<file path="src/rtl/seg_scan_driver.sv">
// Two-digit time-multiplexed seven-segment driver: double-buffered patterns,
// frame-boundary commit, dead time between digits, optional leading-zero blanking.
module seg_scan_driver #(
    parameter int REFRESH_DIV  = 50000,
    parameter int BLANK_CYCLES = 16
) (
    input  logic       clk,
    input  logic       rst_n,
    input  logic       enable,
    input  logic       load,
    input  logic [6:0] seg1_in,
    input  logic [6:0] seg0_in,
    input  logic       blank_lz,
    output logic [6:0] seg_out,
    output logic [1:0] an,
    output logic       frame_tick,
    output logic       pending
);

    localparam int MAXC = (REFRESH_DIV > BLANK_CYCLES) ? REFRESH_DIV : BLANK_CYCLES;
    localparam int CW   = $clog2(MAXC + 1);
    localparam logic [CW-1:0] R_LAST  = CW'(REFRESH_DIV - 1);
    localparam logic [CW-1:0] B_LAST  = CW'(BLANK_CYCLES - 1);
    localparam logic [6:0]    SEG_OFF = '1;
    localparam logic [6:0]    ZERO    = 7'b0000001;

    typedef enum logic [1:0] {BLANK1, SHOW1, BLANK0, SHOW0} state_t;

    state_t          state_q, state_d;
    logic [CW-1:0]   cnt_q, cnt_d;
    logic [6:0]      shadow1_q, shadow1_d, shadow0_q, shadow0_d;
    logic [6:0]      disp1_q, disp1_d, disp0_q, disp0_d;
    logic            pending_q, pending_d;
    logic            tick_q, tick_d;
    logic [6:0]      seg_q, seg_d;
    logic [1:0]      an_q, an_d;
    logic            last, commit;

    always_ff @(posedge clk or negedge rst_n) begin
        if (!rst_n) begin
            state_q   <= BLANK1;
            cnt_q     <= '0;
            shadow1_q <= SEG_OFF;
            shadow0_q <= SEG_OFF;
            disp1_q   <= SEG_OFF;
            disp0_q   <= SEG_OFF;
            pending_q <= 1'b0;
            tick_q    <= 1'b0;
            seg_q     <= SEG_OFF;
            an_q      <= 2'b11;
        end else begin
            state_q   <= state_d;
            cnt_q     <= cnt_d;
            shadow1_q <= shadow1_d;
            shadow0_q <= shadow0_d;
            disp1_q   <= disp1_d;
            disp0_q   <= disp0_d;
            pending_q <= pending_d;
            tick_q    <= tick_d;
            seg_q     <= seg_d;
            an_q      <= an_d;
        end
    end

    always_comb begin
        state_d = state_q;
        cnt_d   = cnt_q + 1'b1;
        commit  = 1'b0;
        tick_d  = 1'b0;
        last    = (state_q == SHOW1 || state_q == SHOW0) ? (cnt_q == R_LAST)
                                                         : (cnt_q == B_LAST);

        // While disabled the FSM parks at the start of BLANK1 and commits every cycle
        if (!enable) begin
            state_d = BLANK1;
            cnt_d   = '0;
            commit  = 1'b1;
        end else if (last) begin
            cnt_d = '0;
            unique case (state_q)
                BLANK1: state_d = SHOW1;
                SHOW1:  state_d = BLANK0;
                BLANK0: state_d = SHOW0;
                SHOW0: begin
                    state_d = BLANK1;
                    commit  = 1'b1;
                    tick_d  = 1'b1;
                end
                default: state_d = BLANK1;
            endcase
        end

        shadow1_d = load ? seg1_in : shadow1_q;
        shadow0_d = load ? seg0_in : shadow0_q;
        pending_d = commit ? 1'b0 : (load ? 1'b1 : pending_q);

        // A load on the commit edge bypasses the shadow so it is not lost
        disp1_d = disp1_q;
        disp0_d = disp0_q;
        if (commit) begin
            if (load) begin
                disp1_d = seg1_in;
                disp0_d = seg0_in;
            end else if (pending_q) begin
                disp1_d = shadow1_q;
                disp0_d = shadow0_q;
            end
        end

        an_d  = 2'b11;
        seg_d = SEG_OFF;
        unique case (state_d)
            SHOW1: begin
                if (!(blank_lz && disp1_d == ZERO)) begin
                    an_d  = 2'b01;
                    seg_d = disp1_d;
                end
            end
            SHOW0: begin
                an_d  = 2'b10;
                seg_d = disp0_d;
            end
            default: ;
        endcase
    end

    assign seg_out    = seg_q;
    assign an         = an_q;
    assign frame_tick = tick_q;
    assign pending    = pending_q;

endmodule

</file>
<file path="config.mk">
export PLATFORM = asap7
export DESIGN_NAME = seg_scan_driver
export DESIGN_NICKNAME = d
export VERILOG_FILES = /design/src/rtl/seg_scan_driver.sv
export SDC_FILE = /design/constraint.sdc
export NUM_CORES = 1
export LEC_CHECK = 0
export ABC_AREA = 1
export ABC_CLOCK_PERIOD_IN_PS = 460
export BUFFER_PORTS_ARGS = -buffer_cell BUFx2_ASAP7_75t_R
export CAP_MARGIN = 10
export CORE_ASPECT_RATIO = 0.7
export CORE_UTILIZATION = 60
export CORNER = TC
export DETAILED_ROUTE_END_ITERATION = 10
export GPL_TIMING_DRIVEN = 0
export PLACE_DENSITY = 0.88
export SETUP_SLACK_MARGIN = 30.0
export SLEW_MARGIN = 20
export SYNTH_ARGS = -nofsm -noshare
export SYNTH_HDL_FRONTEND = slang
export SYNTH_SLANG_ARGS = --single-unit
</file>
<file path="constraint.sdc">
# times in ps, capacitances in fF
create_clock -name clk -period 460 [get_ports clk]
set_clock_uncertainty 5 [all_clocks]
set_input_delay 46 -clock clk [delete_from_list [all_inputs] [get_ports clk]]
set_output_delay 46 -clock clk [all_outputs]
set_load 5 [all_outputs]
</file>
* Yosys cells after proc, flatten, opt, wreduce, memory -nomap -nowiden
Index checks and enable logic that the tools add are counted.
W data, S select, Z words.
** Word-level totals
- Flip-flop bits (word level) :: 57
- Input port bits :: 19
- Output and inout port bits :: 11
- Word-level logic and storage cells :: 45
** Operators by class
- $add $sub $neg :: 1
- Equality and inequality tests :: 8
- Muxes and demuxes :: 22
- Reductions and logical operators :: 4
** Operator list (count)
- $mux W7 :: 7
- $mux W16 :: 2
- $add A16 B1 Y16 const B :: 1
- $eq A16 B16 Y1 const B :: 1
- $eq A16 B4 Y1 const B :: 1
- $pmux W7 S2 :: 1
- $pmux W2 S4 :: 1
- $eq A7 B1 Y1 const B :: 1
- $mux W1 :: 7
- $eq A2 B2 Y1 const B :: 3
- $mux W2 :: 3
- $eq A2 B1 Y1 const B :: 2
- $pmux W2 S2 :: 1
- $logic_not A2 Y1 :: 1
- $reduce_bool A2 Y1 :: 1
- $logic_and A1 B1 Y1 :: 1
- $logic_or A1 B1 Y1 :: 1

* Logic depth before layout (Yosys ltp)
Gate-level depths: netlist (run 1).
- Depth in word-level cells :: 10
- Gate-level depth with buffers :: 13
- Gate-level depth less buffers :: 12

* Worst setup path after synthesis (run 1)
Ideal clock, no wire load.
- Path type :: register -> register
- From :: reg cnt_q[15]
- To :: reg seg_q[1], in the netlist seg_out[1]
- Library setup time :: 27.5 ps
- Arrival :: 336.5 ps
- Required time :: 427.5 ps
- Slack :: 90.9 ps
- Cell stages (with the launch flop) :: 12
- Buffers on the path :: 0
- Period minus slack after synthesis :: 369.1 ps
- Path through :: DFFASRHQNx1 NAND3x1 NOR2x1 NOR2x2 NOR2x2 AOI21x1 NAND2x1 NAND2x1 NAND2x1 NOR2x1 AOI21x1 AOI21x1
** Between the ends
- Word-level cells in the longest chain between the ends :: 9
- Elaborated cells on any way between the ends :: 15
- Classes of those cells :: eq/ne: 5; mux: 9; reduce/logical: 1
** RTL lines
- start, declared :: RTL line 30 : logic [CW-1:0] cnt_q, cnt_d;
- start signal, assigned :: RTL line 53 : cnt_q <= cnt_d;
- $eq A16 B4 Y1 / $eq A16 B16 Y1 (equally long branches) :: RTL line 71, 70
- $mux W1 (*) :: RTL line 70 : last = (state_q == SHOW1 || state_q == SHOW0) ? (cnt_q == R_LAST)
- $mux W1 :: RTL line 78 : end else if (last) begin
- $mux W1 :: RTL line 74 : if (!enable) begin
- $mux W7 :: RTL line 100 : if (commit) begin
- $eq A7 B1 Y1 :: RTL line 114 : if (!(blank_lz && disp1_d == ZERO)) begin
- $logic_and A1 B1 Y1 :: RTL line 114
- $mux W7 :: RTL line 114
- $pmux W7 S2 (*) :: RTL line 112 : unique case (state_d)
- net seg_d[1] :: RTL line 35 : logic [6:0] seg_q, seg_d;
- end signal, assigned :: RTL line 60 : seg_q <= seg_d;
- end, declared :: RTL line 35
The timed path passes the listed nets; every way through them passes the cells marked *.
A chain may end at the register's enable or synchronous reset.

* Worst setup path in the final report (run 1)
- From :: reg cnt_q[15]
- To :: reg seg_q[2], in the netlist seg_out[2]
Same word-level chain as after synthesis.

==> results of run 1 <==
-- worst max-delay path: cells and delay by family (launching register included) --
| kind | cells | cell delay [ps] |
|---|---|---|
| AO/OA/AOI/OAI | 3 | 107 |
| flip-flops | 1 | 86 |
| AND/OR/NAND/NOR | 8 | 185 |
-- worst min-delay path by stage --
stage,startpoint,endpoint,cells after the start
floorplan,rst_n,an[0]$_DFF_PN1_,0
global placement,shadow1_q[6]$_DFFE_PN1P_,shadow1_q[6]$_DFFE_PN1P_,1
detailed placement,shadow1_q[1]$_DFFE_PN1P_,shadow1_q[1]$_DFFE_PN1P_,1
CTS,enable,cnt_q[1]$_DFF_PN0_,2
global route,rst_n,cnt_q[0]$_DFF_PN0_,1
finish,rst_n,cnt_q[0]$_DFF_PN0_,1
-- synth_stat cells (all sizes together) (2+ instances only) --
cell        n
OR3         2
NAND3       2
AOI21      10
OA21       15
BUF         9
OAI21      13
NAND2      41
DFFASRHQN  57
AND2       25
NOR2       40
AND3       17
INV        52
AO21       33
-- layout make-up --
cell class	instances	area share, %
clock inverters	5	0.8549
clock buffers	11	1.958
inverters	52	4.385
multi-input cells	203	37.84
repair buffers	36	4.992
flip-flops and latches	57	40.87
plain buffers	9	1.517
tie cells	57	4.716
well taps	52	2.868
-- per-layer routing --
layer,vias to the layer above,routed length (um),global-route usage [%]
M1,1153,-,-
M2,1581,268,20.53
M3,230,344,15.65
M4,27,108,3.123
M5,0,17,2.293
M6,0,0,0
M7,-,0,0
-- cell families (layout without fill, tap and decap cells) --
family,count (synthesis),after routing,share of synthesized area [%]
compound gates,73,73,16.61
flops,57,57,48.26
other cells,1,57,0.09769
xor+xnor,1,1,0.3908
buf+inv,61,113,6.968
simple gates,129,129,27.68
-- flip-flops by register name, summed over array words and instances (netlist names) --
signal	count
cnt_q	16
disp0_q	7
disp1_q	7
shadow1_q	7
seg_out	7
pending	1
an	2
state_q	2
frame_tick	1
shadow0_q	7
-- power groups by stage --
stage	Combinational (mW)	Sequential (mW)	Clock, mW
detailed placement	0.0466	0.125	0
global placement	0.0458	0.124	0
global route	0.0508	0.121	0.106
floorplan	0.0365	0.124	0
finish	0.0482	0.121	0.101
CTS	0.0478	0.121	0.102
-- through the flow --
stage / utilization [%] / cells
floorplan: - / 378
global placement: 70.51 / 458
detailed placement: 70.53 / 458
CTS: 73.30 / 481
global route: 73.40 / 482
finish: 73.40 / 482
==> impl_metrics.yaml, run 1 <==
final_layout:
  drive_gt1_share_pct: 27.44
  finalInstanceArea_um2: 52.87
  ff_latch_area_um2: 21.61
  synthToLayoutAreaGrowth_pct: 18.07
  layout_common_cells: "DFFASRHQNx1 (57), TIEHIx1 (57), BUFx2 (51), INVx1 (49), NOR2x1 (35)"
  diodes: 0
  fillCellCount: 365
  nets: 444
  multi_input_area_um2: 20.00
power_and_ir_drop:
  combPwrFrac_pct: 17.9
  switching_share_pct: 34.56
  p_seq_share_pct: 44.8
  irDropWorstVdd_uv: 2117
  p_leak_nw: 36.95
  p_sw_mw: 0.09339
  p_per_area_mw_per_mm2: 5112
  cell_internal_pwr_mw: 0.1768
  clkPwrFrac_pct: 37.3
  power_mw: 0.2702
placement:
  place.gp.congestion: 0.5276
  pre_cts_slack_ps: 55.65
  place_area_um2: 50.80
  dpl.hpwl_um: 554
  portBuffers: 28
hold_path:
  hold_class: "in -> async"
clock_network:
  numCtsBuffers: 9
  clk_pin_slew_worst_paths_ps: 33
  cts_hold_buf: 7
  cts_sinks: 57
  tritoncts: "built"
  clockRootBuffer: "BUFx2"
  cts-htree-levels: 3
  ctsLongestPathBuffers: 2
  clk_latency_ps: 62
  cts_setup_buffers: 0
  cts-resized-gates: 0
critical_path:
  endpoint: "seg_out[2]$_DFF_PN1_"
  crit_start: "cnt_q[15]$_DFF_PN0_"
  r2r-start: "cnt_q[15]$_DFF_PN0_"
  cp_data_required_time_ps: 497
  r2r_end: "seg_out[2]$_DFF_PN1_"
  crit_arrival_ps: 444
  rr_worst_depth: 11
  crit_chain: "NAND3x1, NOR2x1, NOR2x2, NOR2x2, AOI21x1, NAND2x1, NAND2x1, NAND2x1, NOR2x1, AOI21x1, AOI21x1"
  crit_fanout: 10
  ff2ff_setup_slack_ps: 53
  crit_slowest_cell: "DFFASRHQNx1"
  setup.worst_path.end_class: "flop"
  criticalPathCategory: "reg -> reg"
  slowest_delay_ps: 86
  start_kind: "flop"
timing:
  relSlewSlack_pct: 29.68
  fmax_ghz: 2.458
  hold_slack_ps: 2.981
  final.min_clock_period_ps: 406.8
  setup_viol_count_final: 0
  hold_viol: 0
  worst_pin_slew_ps: 225.0
  rsz0062_at_grt: "no"
  fin_crit_sh_pct: 88.43
  setup_slack_ps: 53.22
  slew_violations: 0
  setup_tns_ps: 0
route:
  drtAntennaViolNets: 0
  detail_route.wl_per_cell_um: 1.531
  drt_iter0_drc: 78
  viasPerCell: 6.205
  vias: 2991
  wl_um: 738
  route.detailed.drc: 0
  dr.pass1.iters: 2
synthesis:
  avgSynthCellArea_um2: 0.1391
  ys_seq_area_share_pct: 48.26
  yosys_register_bits: 57
  synth.distinct_cells: 25
  netlist_instances: 322
  ys.flop_type: "DFFASRHQNx1"
  synth_top_area_cell: "DFFASRHQNx1"
  syn_area_um2: 44.78
  synthArstFlopShare_pct: 100.0
  synth_area_leaders: "DFFASRHQNx1 (48%), NOR2x1 (6.8%), NAND2x1 (6.4%)"
  synth.top_cell.area_share_pct: 48.26
  ys_warn_count: 1
floorplan:
  die_height_um: 9.227
  dieArea_um2: 113.7
  ioPinCount: 30
  die-width_um: 12.33
  core_area_um2: 72.03
  row_count: 26
  start_util_pct: 62.17
global_routing:
  grt_max_degree: 58
  grt_use_total_pct: 8.430
  gr-total-overflow: 0
  grt_pass1_wl_um: 1238
  grt_pass1_vias: 2737
run:
  maxCapViolations: 0
run_status:
  status: "finished clean"
(Power assumes the default switching activity.)
==> inputs of run 2 (changes only) <==
- RECOVER_POWER: not set -> 50
==> run 2 against run 1 <==
Effect of this change: critical path depth did not move; final cell count did not move; core utilization hardly changed; global-route usage unchanged; combinational power about the same; flip-flop and latch count did not move; routed wire length unchanged; largest cell class unchanged; total power about the same; clock-buffer cell count stayed put; first-iteration DRC count unchanged; via count did not move; worst setup slack unchanged; largest power group unchanged.
==> impl_metrics.yaml, run 2 (same netlist as run 1, synthesis figures left out) <==
critical_path:
  crit_slowest_cell: "DFFASRHQNx1"
  setup.worst_path.end_class: "flop"
  rr_worst_depth: 11
  slowest_delay_ps: 86
  r2r_end: "seg_out[2]$_DFF_PN1_"
  cp_data_required_time_ps: 497
  r2r-start: "cnt_q[15]$_DFF_PN0_"
  crit_arrival_ps: 444
  crit_buf_inv: 0
  crit_family: "simple AND/OR/NAND/NOR gates"
  ff2ff_setup_slack_ps: 53
  crit_fanout: 10
  criticalPathCategory: "reg -> reg"
  start_kind: "flop"
  crit_chain: "NAND3x1, NOR2x1, NOR2x2, NOR2x2, AOI21x1, NAND2x1, NAND2x1, NAND2x1, NOR2x1, AOI21x1, AOI21x1"
global_routing:
  grt_pass1_wl_um: 1238
  gr-total-overflow: 0
  grt_use_total_pct: 8.430
  grt_max_degree: 58
  grt_pass1_vias: 2737
floorplan:
  dieArea_um2: 113.7
  start_util_pct: 62.17
  ioPinCount: 30
  core_area_um2: 72.03
  row_count: 26
  die_height_um: 9.227
  die-width_um: 12.33
final_layout:
  top_register: "cnt_q"
  synthToLayoutAreaGrowth_pct: 18.04
  finalInstanceArea_um2: 52.85
  largest_reg_flops: 16
  fin_cells: 482
  diodes: 0
  postLayoutCoreUtil_pct: 73.38
  drive_gt1_share_pct: 27.44
  layout_common_cells: "DFFASRHQNx1 (57), TIEHIx1 (57), BUFx2 (52), INVx1 (49), NOR2x1 (35)"
  nets: 444
route:
  viasPerCell: 6.205
  vias: 2991
  m2Wirelength_um: 268
  dr_wl_m3_um: 344
  dr.pass1.iters: 2
  drtAntennaViolNets: 0
  detail_route.wl_per_cell_um: 1.531
  wl_m4_um: 108
  route.detailed.drc: 0
  wl_um: 738
  drt_iter0_drc: 78
power_and_ir_drop:
  combPwrFrac_pct: 17.8
  power_mw: 0.2702
  clkPwrFrac_pct: 37.3
  p_seq_share_pct: 44.8
  cell_internal_pwr_mw: 0.1768
  p_leak_nw: 36.92
  switching_share_pct: 34.56
  p_sw_mw: 0.09339
  p_per_area_mw_per_mm2: 5113
  irDropWorstVdd_uv: 2117
run_status:
  status: "finished clean"
clock_network:
  clockRootBuffer: "BUFx2"
  clk_latency_ps: 62
  clk_pin_slew_worst_paths_ps: 31
  cts_sinks: 57
  numCtsBuffers: 9
  cts-htree-levels: 3
  tritoncts: "built"
  ctsLongestPathBuffers: 2
placement:
  dp_cells: 458
  portBuffers: 28
  place_area_um2: 50.80
  place.gp.congestion: 0.5276
  dpl.hpwl_um: 554
timing:
  setup_viol_count_final: 0
  fmax_ghz: 2.458
  setup_tns_ps: 0
  final.min_clock_period_ps: 406.8
  relSlewSlack_pct: 0.6008
  worst_pin_slew_ps: 318.1
  hold_viol: 0
  slew_violations: 0
  fin_crit_sh_pct: 88.43
  rsz0062_at_grt: "no"
hold_path:
  hold_depth: 4
  hold_class: "in -> reg"
  hold_start: "seg1_in[1]"
  hold_path_end: "shadow1_q[1]$_DFFE_PN1P_"
run:
  maxCapViolations: 0
==> run 2: through the flow <==
step | hold WS [ps] | setup slack [ps]
2_1_floorplan | 14.33 | 90.93
3_3_place_gp | 49.99 | 61.78
3_5_place_dp | 50.72 | 55.65
4_1_cts | 3.183 | 54.64
5_1_grt | 5.741 | 38.66
6_report | 11.57 | 53.22
==> run 2: worst max-delay path by stage <==
stage                         from              endpoint  cells past startpoint
2_1_floorplan  cnt_q[15]$_DFF_PN0_  seg_out[1]$_DFF_PN1_                     11
3_3_place_gp   cnt_q[15]$_DFF_PN0_  seg_out[2]$_DFF_PN1_                     11
3_5_place_dp   cnt_q[15]$_DFF_PN0_  seg_out[2]$_DFF_PN1_                     11
4_1_cts        cnt_q[15]$_DFF_PN0_  seg_out[2]$_DFF_PN1_                     11
5_1_grt        cnt_q[15]$_DFF_PN0_  seg_out[2]$_DFF_PN1_                     11
6_report       cnt_q[15]$_DFF_PN0_  seg_out[2]$_DFF_PN1_                     11
==> run 2: worst reg2reg max path, delay by kind of cell, from the launching register on <==
| kind | cells | stage delay, ps |
|---|---|---|
| flip-flops | 1 | 86 |
| AND/OR/NAND/NOR | 8 | 188 |
| AO/OA/AOI/OAI | 3 | 109 |
==> run 2: layout make-up <==
cell class	instances	area [um^2]
buffer	9	0.8019
clock buffer	11	1.035
clock inverter	5	0.4520
fill	365	19.17
inverter	52	2.318
multi-input combinational	203	20.00
sequential	57	21.61
tap	52	1.516
tie	57	2.493
timing repair buffer	36	2.624
==> run 2: layer usage <==
| layer | GRT usage [%] | vias to the layer above | share of wire (%) |
|---|---|---|---|
| M7 | 0 | - | 0 |
| M6 | 0 | 0 | 0 |
| M5 | 2.293 | 0 | 2.3 |
| M4 | 3.123 | 27 | 15 |
| M3 | 15.65 | 230 | 47 |
| M2 | 20.53 | 1581 | 36 |
| M1 | - | 1153 | - |
==> run 2: power by group through the flow <==
stage	clock [mW]	sequential (mW)	combinational, mW
after floorplan	0	0.124	0.0365
after global placement	0	0.124	0.0458
after detailed placement	0	0.125	0.0466
after CTS	0.102	0.121	0.0478
after global routing	0.106	0.122	0.0508
final	0.101	0.121	0.0482
==> run 2: timing repair <==
action	4_1_cts	5_1_grt
hold endpoints to repair	7	3
gates resized for setup	0	0
endpoints found under the setup margin	0	0
hold buffers	7	1
setup buffers	0	0
==> inputs of run 3 (changes only) <==
- ABC_CLOCK_PERIOD_IN_PS: 460 -> 366
- CORE_UTILIZATION: 60 -> 54
- PLACE_DENSITY: 0.88 -> 0.84
- clock period: 460 -> 366 ps (I/O delays scaled with it)
==> run 3 against run 2 <==
Effect of this change: clock power grew 61%; first-iteration DRC count decreased by 32%; worst setup slack worse by 41 ps; flip-flop and latch count is the same; clock-buffer cell count increased by 3; die area is 9.0% higher; hold slack worse by 8.4 ps; via count up 8.4%; total power is 44% higher; critical path type unchanged; highest routed layer unchanged.
==> impl_metrics.yaml, run 3 (same netlist as run 1, synthesis figures left out) <==
run:
  maxCapViolations: 0
floorplan:
  start_util_pct: 56.59
  die-width_um: 12.88
  core_area_um2: 79.13
  row_count: 27
  die_height_um: 9.618
  ioPinCount: 30
  dieArea_um2: 123.9
critical_path:
  rr_worst_depth: 13
  ff2ff_setup_slack_ps: 12
  r2r_end: "seg_out[4]$_DFF_PN1_"
  criticalPathCategory: "reg -> reg"
  crit_arrival_ps: 392
  r2r-start: "state_q[0]$_DFF_PN0_"
  setup.worst_path.end_class: "flop"
  start_kind: "flop"
  cp_data_required_time_ps: 404
  crit_fanout: 6
clock_network:
  clk_latency_ps: 61
  ctsLongestPathBuffers: 2
  clockRootBuffer: "BUFx4"
  clk_pin_slew_worst_paths_ps: 20
  cts-htree-levels: 3
  numCtsBuffers: 9
  cts_sinks: 57
  tritoncts: "built"
route:
  detail_route.wl_per_cell_um: 1.614
  dr_wl_m3_um: 405
  wl_m4_um: 119
  drtAntennaViolNets: 0
  wl_um: 852
  dr.pass1.iters: 2
  m2Wirelength_um: 308
  drt_iter0_drc: 53
  viasPerCell: 6.138
  route.detailed.drc: 0
  vias: 3241
placement:
  dp_cells: 460
  dpl.hpwl_um: 565.1
  portBuffers: 28
  place.gp.congestion: 0.5590
  place_area_um2: 50.86
  pre_cts_slack_ps: -36.50
final_layout:
  layout_common_cells: "DFFASRHQNx1 (57), TIEHIx1 (57), INVx1 (48), BUFx2 (48), BUFx3 (36)"
  nets: 488
  diodes: 0
  fin_cells: 528
  synthToLayoutAreaGrowth_pct: 30.25
  top_register: "cnt_q"
  finalInstanceArea_um2: 58.32
  drive_gt1_share_pct: 37.13
  postLayoutCoreUtil_pct: 73.71
  largest_reg_flops: 16
timing:
  hold_viol: 0
  worst_pin_slew_ps: 159.2
  setup_viol_count_final: 0
  fin_crit_sh_pct: 96.66
  rsz0062_at_grt: "yes"
  fmax_ghz: 2.827
  hold_slack_ps: 3.186
  final.min_clock_period_ps: 353.8
  slew_violations: 0
  relSlewSlack_pct: 50.24
  setup_slack_ps: 12.23
run_status:
  status: "finished clean"
global_routing:
  gr-total-overflow: 0
  grt_max_degree: 58
  grt_pass1_wl_um: 1367
  grt_use_total_pct: 8.785
  grt_pass1_vias: 2944
hold_path:
  hold_class: "in -> async"
power_and_ir_drop:
  p_leak_nw: 46.25
  p_per_area_mw_per_mm2: 6683
  irDropWorstVdd_uv: 3744
-- run 3: changes by cell type in the layout (fill, tap and decap cells not counted), sizes merged --
cell	previous run	this run
BUF	56	103
INV	57	54
-- run 3: layout make-up --
class / count / area (um^2)
Tie cell: 57 / 2.493
Clock buffer: 14 / 1.779
Timing Repair Buffer: 80 / 6.648
Buffer: 9 / 0.8019
Fill cell: 353 / 20.81
Multi-Input combinational cell: 203 / 20.89
Clock inverter: 2 / 0.1895
Inverter: 52 / 2.333
Sequential cell: 57 / 21.61
Tap cell: 54 / 1.575
-- run 3: worst max-delay path by stage --
stage / start / endpoint / slack [ps]
4_1_cts: state_q[0]$_DFF_PN0_ / seg_out[4]$_DFF_PN1_ / 9
2_1_floorplan: cnt_q[15]$_DFF_PN0_ / seg_out[1]$_DFF_PN1_ / 2
5_1_grt: state_q[0]$_DFF_PN0_ / seg_out[4]$_DFF_PN1_ / 0.4
3_5_place_dp: cnt_q[0]$_DFF_PN0_ / seg_out[6]$_DFF_PN1_ / -37
6_report: state_q[0]$_DFF_PN0_ / seg_out[4]$_DFF_PN1_ / 12
3_3_place_gp: cnt_q[0]$_DFF_PN0_ / seg_out[2]$_DFF_PN1_ / -30
-- run 3: power breakdown --
part	switching [mW]	internal [mW]	leakage, nW
Combinational	0.0404	0.0326	34.1
Sequential	0.00702	0.146	9.62
Clock	0.0704	0.0928	2.53
Total	0.118	0.272	46.2
-- run 3: what timing repair did --
item	in CTS	in global routing
hold buffers	7	3
gates resized for setup	5	13
pin swaps	25	27
endpoints found under the hold margin	7	27
setup buffers	29	10
setup endpoints to repair	15	15
cloned	1	0
-- run 3: critical path, stage by stage (launching register included) --
cell         delay [ps]
DFFASRHQNx1          63
BUFx6f               26
XOR2x1               29
INVx1                14
NAND2x1              11
NOR2x1               16
NAND2x1              15
OAI21x1              28
BUFx3                28
BUFx6f               18
AND3x1               26
AO21x1               22
NOR2x1               15
AOI21x1              15
-- run 3: metal layers --
layer | up-vias | GRT usage [%] | share of wire, %
M4 | 22 | 2.981 | 14
M5 | 0 | 2.514 | 2.1
M3 | 230 | 16.28 | 48
M1 | 1242 | - | -
M2 | 1747 | 21.35 | 36
M6 | 0 | 0 | 0
M7 | - | 0 | 0
-- run 3: through the flow --
step | power, mW | setup TNS [ps]
floorplan | 0.2018 | 0
global placement | 0.2143 | -198.2
detailed placement | 0.2154 | -244.3
CTS | 0.3849 | 0
global route | 0.4016 | 0
finish | 0.3897 | 0
